`src/rtl/regfile_writeback_if.sv`:
```
// Bundle of the writeback block's result, issue-check and register-file port signals.
// The block itself takes the slave modport; the producer side takes the master modport.
interface regfile_writeback_if #(
    parameter int XLEN = 64
);
    logic            alu_valid;
    logic [4:0]      alu_rd;
    logic [XLEN-1:0] alu_data;
    logic            mem_valid;
    logic            mem_ready;
    logic [4:0]      mem_rd;
    logic [XLEN-1:0] mem_data;
    logic            iss_valid;
    logic [4:0]      iss_rd;
    logic [4:0]      chk_rs1;
    logic [4:0]      chk_rs2;
    logic            hazard;
    logic [31:0]     pend_mask;
    logic [4:0]      rd;
    logic [XLEN-1:0] rd_in;
    logic            rd_we;
    logic            waw_err;

    modport master (
        output alu_valid, alu_rd, alu_data, mem_valid, mem_rd, mem_data,
               iss_valid, iss_rd, chk_rs1, chk_rs2,
        input  mem_ready, hazard, pend_mask, rd, rd_in, rd_we, waw_err
    );

    modport slave (
        input  alu_valid, alu_rd, alu_data, mem_valid, mem_rd, mem_data,
               iss_valid, iss_rd, chk_rs1, chk_rs2,
        output mem_ready, hazard, pend_mask, rd, rd_in, rd_we, waw_err
    );
endinterface

```
`src/rtl/regfile_writeback.sv`:
```
// Register-file writer: ALU results take priority over a FIFO of memory-path results.
// A pending scoreboard flags read-after-write hazards to the issue stage.
module regfile_writeback #(
    parameter int XLEN  = 64,
    parameter int DEPTH = 4
) (
    input logic                clk,
    input logic                rst_n,
    regfile_writeback_if.slave bus
);
    localparam int             AW      = $clog2(DEPTH);
    localparam logic [AW:0]    DEPTH_C = (AW+1)'(DEPTH);

    typedef struct packed {
        logic [4:0]      rd;
        logic [XLEN-1:0] data;
    } entry_t;

    entry_t          fifo_mem [DEPTH];
    logic [AW:0]     wr_ptr_q, wr_ptr_d;
    logic [AW:0]     rd_ptr_q, rd_ptr_d;
    logic [AW:0]     count;
    logic            init_q;
    logic [31:0]     pend_q, pend_d;
    logic [4:0]      rd_q, rd_d;
    logic [XLEN-1:0] rd_in_q, rd_in_d;
    logic            rd_we_q, rd_we_d;
    logic            waw_q, waw_d;

    logic   push, pop, alu_take, fifo_empty;
    entry_t head;

    // Pointers carry one extra bit so full and empty are distinguishable.
    assign count      = wr_ptr_q - rd_ptr_q;
    assign fifo_empty = (count == '0);
    assign head       = fifo_mem[rd_ptr_q[AW-1:0]];

    // init_q keeps mem_ready low until the first clock after reset release.
    assign bus.mem_ready = init_q && (count < DEPTH_C);
    assign push          = bus.mem_valid && bus.mem_ready;
    assign alu_take      = bus.alu_valid && (bus.alu_rd != 5'd0);
    assign pop           = !alu_take && !fifo_empty;

    always_comb begin
        // NOTE: every always_comb output gets a default first so no path can infer a latch.
        rd_d     = rd_q;
        rd_in_d  = rd_in_q;
        rd_we_d  = 1'b0;
        pend_d   = pend_q;
        waw_d    = waw_q;
        wr_ptr_d = wr_ptr_q;
        rd_ptr_d = rd_ptr_q;

        if ((alu_take && pend_q[bus.alu_rd]) ||
            (bus.iss_valid && (bus.iss_rd != 5'd0) && pend_q[bus.iss_rd])) begin
            waw_d = 1'b1;
        end

        if (alu_take) begin
            rd_d    = bus.alu_rd;
            rd_in_d = bus.alu_data;
            rd_we_d = 1'b1;
        end else if (pop) begin
            rd_ptr_d           = rd_ptr_q + 1'b1;
            pend_d[head.rd]    = 1'b0;
            if (head.rd != 5'd0) begin
                rd_d    = head.rd;
                rd_in_d = head.data;
                rd_we_d = 1'b1;
            end
        end

        if (push) begin
            wr_ptr_d = wr_ptr_q + 1'b1;
        end

        // Applied after the clear so a same-edge set of the same register wins.
        if (bus.iss_valid && (bus.iss_rd != 5'd0)) begin
            pend_d[bus.iss_rd] = 1'b1;
        end
        pend_d[0] = 1'b0;
    end

    // NOTE: sequential state uses non-blocking assignments so all registers update together.
    always_ff @(posedge clk or negedge rst_n) begin
        if (!rst_n) begin
            wr_ptr_q <= '0;
            rd_ptr_q <= '0;
            init_q   <= 1'b0;
            pend_q   <= '0;
            rd_q     <= '0;
            rd_in_q  <= '0;
            rd_we_q  <= 1'b0;
            waw_q    <= 1'b0;
        end else begin
            wr_ptr_q <= wr_ptr_d;
            rd_ptr_q <= rd_ptr_d;
            init_q   <= 1'b1;
            pend_q   <= pend_d;
            rd_q     <= rd_d;
            rd_in_q  <= rd_in_d;
            rd_we_q  <= rd_we_d;
            waw_q    <= waw_d;
        end
    end

    // NOTE: FIFO storage is not reset; the pointers alone decide which entries are valid.
    always_ff @(posedge clk) begin
        if (push) begin
            fifo_mem[wr_ptr_q[AW-1:0]] <= '{rd: bus.mem_rd, data: bus.mem_data};
        end
    end

    // The port-stage write is not yet readable from the register file, so it counts as pending.
    always_comb begin
        bus.hazard = 1'b0;
        if ((bus.chk_rs1 != 5'd0) &&
            (pend_q[bus.chk_rs1] || (rd_we_q && (rd_q == bus.chk_rs1)))) begin
            bus.hazard = 1'b1;
        end
        if ((bus.chk_rs2 != 5'd0) &&
            (pend_q[bus.chk_rs2] || (rd_we_q && (rd_q == bus.chk_rs2)))) begin
            bus.hazard = 1'b1;
        end
    end

    assign bus.pend_mask = pend_q;
    assign bus.rd        = rd_q;
    assign bus.rd_in     = rd_in_q;
    assign bus.rd_we     = rd_we_q;
    assign bus.waw_err   = waw_q;
endmodule

```
`src/flat_wrapper.sv`:
```
// flat-port wrapper written by rule: the top's interface ports become plain ports
module regfile_writeback_flat 
#(
    parameter int XLEN  = 64,
    parameter int DEPTH = 4
)
  (clk, rst_n, bus_alu_valid, bus_alu_rd, bus_alu_data, bus_mem_valid, bus_mem_rd, bus_mem_data, bus_iss_valid, bus_iss_rd, bus_chk_rs1, bus_chk_rs2, bus_mem_ready, bus_hazard, bus_pend_mask, bus_rd, bus_rd_in, bus_rd_we, bus_waw_err);
  regfile_writeback_if #(.XLEN(XLEN)) bus_i ();
  input logic clk;
  input logic rst_n;
  input wire logic [$bits(bus_i.alu_valid)-1:0] bus_alu_valid;
  input wire logic [$bits(bus_i.alu_rd)-1:0] bus_alu_rd;
  input wire logic [$bits(bus_i.alu_data)-1:0] bus_alu_data;
  input wire logic [$bits(bus_i.mem_valid)-1:0] bus_mem_valid;
  input wire logic [$bits(bus_i.mem_rd)-1:0] bus_mem_rd;
  input wire logic [$bits(bus_i.mem_data)-1:0] bus_mem_data;
  input wire logic [$bits(bus_i.iss_valid)-1:0] bus_iss_valid;
  input wire logic [$bits(bus_i.iss_rd)-1:0] bus_iss_rd;
  input wire logic [$bits(bus_i.chk_rs1)-1:0] bus_chk_rs1;
  input wire logic [$bits(bus_i.chk_rs2)-1:0] bus_chk_rs2;
  output wire logic [$bits(bus_i.mem_ready)-1:0] bus_mem_ready;
  output wire logic [$bits(bus_i.hazard)-1:0] bus_hazard;
  output wire logic [$bits(bus_i.pend_mask)-1:0] bus_pend_mask;
  output wire logic [$bits(bus_i.rd)-1:0] bus_rd;
  output wire logic [$bits(bus_i.rd_in)-1:0] bus_rd_in;
  output wire logic [$bits(bus_i.rd_we)-1:0] bus_rd_we;
  output wire logic [$bits(bus_i.waw_err)-1:0] bus_waw_err;
  assign bus_i.alu_valid = bus_alu_valid;
  assign bus_i.alu_rd = bus_alu_rd;
  assign bus_i.alu_data = bus_alu_data;
  assign bus_i.mem_valid = bus_mem_valid;
  assign bus_i.mem_rd = bus_mem_rd;
  assign bus_i.mem_data = bus_mem_data;
  assign bus_i.iss_valid = bus_iss_valid;
  assign bus_i.iss_rd = bus_iss_rd;
  assign bus_i.chk_rs1 = bus_chk_rs1;
  assign bus_i.chk_rs2 = bus_chk_rs2;
  assign bus_mem_ready = bus_i.mem_ready;
  assign bus_hazard = bus_i.hazard;
  assign bus_pend_mask = bus_i.pend_mask;
  assign bus_rd = bus_i.rd;
  assign bus_rd_in = bus_i.rd_in;
  assign bus_rd_we = bus_i.rd_we;
  assign bus_waw_err = bus_i.waw_err;
  regfile_writeback #(.XLEN(XLEN), .DEPTH(DEPTH)) u_core (.clk(clk), .rst_n(rst_n), .bus(bus_i));
endmodule
```
`config.mk`:
```
export PLATFORM = ihp-sg13g2
export DESIGN_NAME = regfile_writeback_flat
export DESIGN_NICKNAME = d
export VERILOG_FILES = /design/src/rtl/regfile_writeback_if.sv /design/src/rtl/regfile_writeback.sv /design/src/flat_wrapper.sv
export SDC_FILE = /design/constraint.sdc
export NUM_CORES = 1
export LEC_CHECK = 0
export ABC_AREA = 1
export BUFFER_PORTS_ARGS = -buffer_cell sg13g2_buf_2
export CAP_MARGIN = 20
export CORE_ASPECT_RATIO = 0.9
export CORE_MARGIN = 20
export CORE_UTILIZATION = 35
export CTS_CLUSTER_SIZE = 4
export DETAILED_ROUTE_END_ITERATION = 10
export HOLD_SLACK_MARGIN = 0.02
export PLACE_DENSITY_LB_ADDON = 0.05
export SYNTH_ARGS = -nofsm -noshare
export SYNTH_HDL_FRONTEND = slang
export SYNTH_SLANG_ARGS = --single-unit
```
`constraint.sdc`:
```
create_clock -name clk -period 4 [get_ports clk]
set_clock_uncertainty 0.05 [all_clocks]
set_input_delay 0.2 -clock clk [delete_from_list [all_inputs] [get_ports clk]]
set_output_delay 0.2 -clock clk [all_outputs]
set_load 0.1 [all_outputs]
```
==> results.yml, run 1 <==
status:
  outcome: "finished, violations left"
  failed_checks: "fanout limit"
synth:
  yosys_most_used_dff: "dfrbpq_1"
  netlist_area_um2: 36600
  ys_ff_latch: 385
  ys_top_cells_by_count: "nand2_1, dfrbpq_1, o21ai_1, nand3_1, a21oi_1"
  yosysMostFrequentCell: "nand2_1"
  synthCells: 2309
  syn_area_per_cell_um2: 15.9
  synth.distinct_cells: 32
  synth_top_area_share_pct: 51.5
  synth_area_leaders: "dfrbpq_1, o21ai_1, nand2_1"
  synth_area_leader_cell: "dfrbpq_1"
  synth-warning-count: 1
  ys_seq_area_share_pct: 51.5
finish:
  drive_gt1_share_pct: 18.1
  fin_area_um2: 47300
  nets: 3249
  syn2layout_area_growth_pct: 29.0
  antenna_cells: 0
  fill_cells: 6285
  ff_latch_area_um2: 18900
  multiInputGateArea_um2: 14400
grt:
  grt_use_total_pct: 8.82
  grt_max_degree: 17
  grt_pass1_vias: 18470
  overflow: 0
  grt_antenna_before_repair: 0
  grt_pass1_wl_um: 136000
routing:
  drtIter0Drc: 749
  drc_errors: 0
  wl_um: 91100
  dr.pass1.iters: 5
  via_per_inst: 5.70
  vias: 17697
  ant_nets: 0
  wire_per_inst_um: 29.3
clocking:
  cts_tree: "done"
  cts_made_buffers: 114
  cts_buffer_depth: 3
  post_cts.repair.setup_buffers: 0
  cts_sinks: 385
  cts_max_level: 4
  clk_pin_slew_ns: 0.02
  clock-root-buffer: "buf_16"
  clk_latency_ns: 0.35
die:
  coreArea_um2: 103000
  die_w_um: 381
  num_rows: 80
  pin_count: 263
  initial_core_util_pct: 35.5
  tap_cells: 0
  die_area_um2: 132000
  dieHeight_um: 347
setup_path:
  cp_top_family: "buffers and inverters"
  worstPathBufferInverterCount: 9
  cp-start-kind: "flip-flop"
  crit_fanout: 8
  reg2regPathDepth: 18
  cp_slowest_cell: "dfrbpq_1"
  cpPeakStageDelay_ns: 0.22
  path_common_cell: "buf_1"
  critPathKind: "flip-flop to flip-flop"
  cp_cell_sequence: "buf_1 -> buf_1 -> inv_8 -> buf_1 -> nor2_1 -> nor3_1 -> nor2_1 -> nand2_1 -> nor2_2 -> nand2_2 -> nand2_2 -> buf_1 -> buf_1 -> buf_1 -> buf_1 -> buf_1 -> nand3_1 -> nand2_2"
  endpoint_kind: "flip-flop"
  cp_num_cells: 18
  ff2ff_setup_slack_ns: 1.31
  required_ns: 4.18
  crit_arrival_ns: 2.87
timing:
  drv_fanout: 1
  slew_headroom_pct: 71.8
  fin_hold_ws_ns: 0.0812
  fin_crit_ns: 2.69
  drv_slew: 0
  max_freq_ghz: 0.372
  final.period_utilization_pct: 67.2
  worst_slew_pin_slew_ns: 0.708
  setup_tns_ns: 0
  setup_viol: 0
  hold_viol: 0
  rsz0062_at_grt: "false"
hold_path:
  min_path_type: "input port to flip-flop"
  hold-path-cell-count: 3
placed_design:
  placed_area_um2: 40200
  dp_hpwl_um: 70600
  gp_congestion: 0.477
  io_buffers: 261
power_and_ir_drop:
  ir_drop_mv: 12.0
  power_density_nw_per_um2: 436
  p_leak_uw: 3.80
job:
  maxCapViolations: 0
==> sequential cells by signal, summed over array words and instances (netlist names), 3 cells and up <==
| register | flops |
|---|---|
| u_core.bus.pend_mask | 31 |
| u_core.fifo_mem | 276 |
| u_core.rd_ptr_q | 3 |
| u_core.bus.rd | 5 |
| u_core.wr_ptr_q | 3 |
| u_core.bus.rd_in | 64 |
==> cell type report <==
| type | count | share of cell area [%] |
|---|---|---|
| clock buffer | 129 | 12.4 |
| timing repair buffer | 577 | 11.4 |
| multi-input combinational | 1598 | 30.4 |
| inverter | 137 | 1.65 |
| tie | 278 | 4.27 |
| sequential | 385 | 39.9 |
| clock inverter | 2 | 0.0269 |
==> worst register-to-register path, stage by stage, from the launching register on <==
cell and delay, ns:
dfrbpq_1 0.22, buf_1 0.17, buf_1 0.18, inv_8 0.04
buf_1 0.14, nor2_1 0.09, nor3_1 0.05, nor2_1 0.06
nand2_1 0.13, nor2_2 0.10, nand2_2 0.06, nand2_2 0.06
buf_1 0.22, buf_1 0.22, buf_1 0.19, buf_1 0.19
buf_1 0.20, nand3_1 0.14, nand2_2 0.05
==> per-layer routing <==
layer | global-route usage [%] | wire length (um) | vias up
Metal3 | 14.2 | 39400 | 260
Metal5 | 0 | 0 | -
Metal4 | 0.113 | 1850 | 0
Metal1 | - | - | 9274
Metal2 | 21.6 | 49800 | 8163
==> layout by cell type, fill, tap and decap left out <==
| cell type | instances |
|---|---|
| nand2b_1 | 141 |
| nor2_2 | 6 |
| nor3_1 | 22 |
| buf_16 | 129 |
| xnor2_1 | 4 |
| nand2b_2 | 64 |
| nand2_2 | 81 |
| inv_8 | 1 |
| nor2_1 | 52 |
| nand3_1 | 186 |
| nand2_1 | 426 |
| nand4_1 | 8 |
| o21ai_1 | 343 |
| tielo | 1 |
| a21o_1 | 2 |
| nor2b_2 | 4 |
| inv_2 | 6 |
| buf_1 | 232 |
| xor2_1 | 2 |
| nor4_1 | 1 |
| a22oi_1 | 78 |
| a21oi_1 | 160 |
| dfrbpq_1 | 385 |
| and2_1 | 2 |
| buf_4 | 3 |
| buf_2 | 266 |
| tiehi | 277 |
| inv_4 | 2 |
| inv_1 | 130 |
| nor2b_1 | 15 |
| a221oi_1 | 1 |
| dlygate4sd3_1 | 76 |
==> path summary, 6_finish.rpt <==
path                                         from                       to
max                            u_core.rd_ptr_q[0]     u_core.bus.rd_in[13]
min                               bus_mem_data[0]    u_core.fifo_mem[1][0]
max reg2reg                    u_core.rd_ptr_q[0]     u_core.bus.rd_in[13]
min reg2reg                u_core.fifo_mem[0][24]   u_core.fifo_mem[0][24]
max in group asynchronous                   rst_n     u_core.bus.rd_in[24]
min in group asynchronous                   rst_n  u_core.bus.pend_mask[7]
==> power by group <==
group | switching (uW) | internal, uW | total (uW)
Sequential | 695 | 7500 | 8200
Clock | 1670 | 4660 | 6330
Combinational | 4220 | 1850 | 6070
==> what timing repair did <==
action / CTS / global route
endpoints found under the hold margin: 82 / 50
gates resized for setup: 0 / 0
hold buffers: 40 / 36
==> logic make-up (layout without fill, tap and decap cells) <==
family                 Yosys count  count (layout)  share of synthesized area (%)
AO/OA/AOI/OAI                  584             584                           14.9
other                            2             278                         0.0396
flip-flops                     385             385                           51.5
AND/OR/NAND/NOR               1008            1008                           24.1
buffers and inverters          324             845                           9.30
XOR/XNOR                         6               6                          0.238
==> through the flow <==
stage	instances	power, uW	setup slack, ns	utilization, %
CTS	3070	20700	1.24	45.3
global placement	2899	14300	1.35	39.0
detailed placement	2899	14300	1.28	39.0
global route	3106	21600	0.998	45.9
finish	3106	20600	1.31	45.9
floorplan	2585	13000	2.30	-
Note: power is estimated with default switching activity, not from simulation.
==> inputs of run 2 (changes only) <==
- clock period: 4 -> 2.4 ns (I/O delays scaled with it)
==> results.yml, run 2 (same netlist as run 1, synthesis figures left out) <==
finish:
  antenna_cells: 0
  final_common_cell: "nand2_1"
  fin_area_um2: 48600
  nets: 3340
  syn2layout_area_growth_pct: 32.6
  final_cell_mix: "nand2_1, dfrbpq_1, o21ai_1"
  fin_util_pct: 47.1
  largest_register_ffs: 276
  drive_gt1_share_pct: 18.1
setup_path:
  critPathKind: "flip-flop to flip-flop"
  cp_top_family: "buffers and inverters"
  required_ns: 2.58
  ff2ff_setup_slack_ns: 0.22
  regToRegEndpoint: "u_core.bus.rd_in[27]"
  cpPeakStageDelay_ns: 0.29
  cp_slowest_cell: "dfrbpq_1"
  cp_cell_sequence: "buf_1 -> buf_1 -> nor2_1 -> nor3_1 -> nor2b_2 -> nand2_2 -> nor2_2 -> nand2_2 -> nand2_2 -> buf_1 -> buf_1 -> buf_1 -> nand3_1 -> nand2_2"
  r2r-start: "u_core.rd_ptr_q[0]"
  endpoint_kind: "flip-flop"
  worstPathBufferInverterCount: 5
  path_common_cell: "buf_1"
  crit_arrival_ns: 2.35
  cp-start-kind: "flip-flop"
  reg2regPathDepth: 14
  cp_num_cells: 14
  crit_fanout: 8
die:
  dieHeight_um: 347
  initial_core_util_pct: 35.5
  num_rows: 80
  coreArea_um2: 103000
  die_area_um2: 132000
  die_w_um: 381
  tap_cells: 0
  pin_count: 263
status:
  failed_checks: "fanout limit"
  outcome: "finished, violations left"
timing:
  final.period_utilization_pct: 90.7
  drv_slew: 0
  drv_fanout: 1
  worst_slew_pin_slew_ns: 0.391
  fin_crit_ns: 2.18
  rsz0062_at_grt: "false"
  setup_tns_ns: 0
  fin_ws_ns: 0.224
  setup_viol: 0
  slew_headroom_pct: 84.4
  hold_viol: 0
  max_freq_ghz: 0.460
power_and_ir_drop:
  p_leak_uw: 3.73
  power_uw: 34500
  ir_drop_mv: 17.4
  power_density_nw_per_um2: 711
hold_path:
  min_path_type: "input port to flip-flop"
  whs_endpoint: "u_core.bus.waw_err"
  hold-path-cell-count: 6
  holdCritStartpoint: "bus_alu_rd[4]"
grt:
  grt_antenna_before_repair: 0
  grt_use_total_pct: 8.98
  grt_pass1_wl_um: 138000
  grt_pass1_vias: 18863
  overflow: 0
  grt_max_degree: 17
routing:
  drc_errors: 0
  ant_nets: 0
  dr.pass1.iters: 5
  vias: 17903
  drtIter0Drc: 689
  wl_um: 92100
  wire_per_inst_um: 28.8
  via_per_inst: 5.60
job:
  maxCapViolations: 0
clocking:
  cts_sinks: 385
  clock-root-buffer: "buf_16"
  cts_buffer_depth: 3
  clk_latency_ns: 0.34
  clk_pin_slew_ns: 0.02
  cts_made_buffers: 114
  cts_max_level: 4
  cts_tree: "done"
placed_design:
  gp_congestion: 0.475
  placed_area_um2: 40400
  dp_hpwl_um: 71400
  pre_cts_ws_ns: 0.0662
  io_buffers: 261
==> run 2: cell count changes in the layout (fill, tap and decap cells not counted) <==
cell,change
buf_1,+8
buf_2,+15
buf_4,+1
buf_8,+2
dlygate4sd3_1,+65
==> run 2: worst max-delay path by stage <==
stage,start,endpoint,slack (ns)
finish,u_core.rd_ptr_q[0],u_core.bus.rd_in[27],0.22
global route,u_core.rd_ptr_q[0],u_core.bus.rd_in[27],0.04
CTS,u_core.rd_ptr_q[0],u_core.bus.rd_in[33],0.07
detailed placement,u_core.rd_ptr_q[0],u_core.bus.rd_in[33],0.07
global placement,u_core.rd_ptr_q[0],u_core.bus.rd_in[27],0.15
floorplan,u_core.bus.pend_mask[2],bus_hazard,0.78
==> run 2: cell type report <==
cell class | instances | area, um^2
clock inverters | 2 | 12.7
tie cells | 278 | 2020
clock buffers | 129 | 5850
fillers | 6218 | 54500
repair buffers | 668 | 6700
inverters | 137 | 778
multi-input cells | 1598 | 14400
flip-flops and latches | 385 | 18900
==> run 2: report_power, final <==
part	internal (uW)	switching, uW
sequential	12500	1170
clock	7760	2780
combinational	3260	7050
total	23500	11000
==> run 2: metal layers <==
metal / vias to the layer above / wire, um / global-route usage, %
Metal2: 8196 / 50500 / 22.1
Metal1: 9452 / - / -
Metal3: 255 / 39600 / 14.3
Metal4: 0 / 2030 / 0.276
Metal5: - / 0 / 0
==> run 2: timing repair <==
action | 4_1_cts | 5_1_grt
setup buffers | 0 | 4
endpoints found under the setup margin | 0 | 22
resized for setup | 0 | 0
endpoints found under the hold margin | 350 | 0
hold buffers | 141 | 0
==> run 2: worst min-delay path, stage by stage <==
cell and delay (ns):
buf_2 0.06, inv_1 0.04, nand2_1 0.04, nor2_1 0.03, nor2_1 0.08, nand2_1 0.06
==> run 2: metrics by stage <==
stage          hold slack [ns]  std cells
2_1_floorplan            0.167       2585
3_3_place_gp             0.225       2921
3_5_place_dp             0.228       2921
4_1_cts                 0.0374       3193
5_1_grt                 0.0557       3197
6_report                0.0779       3197
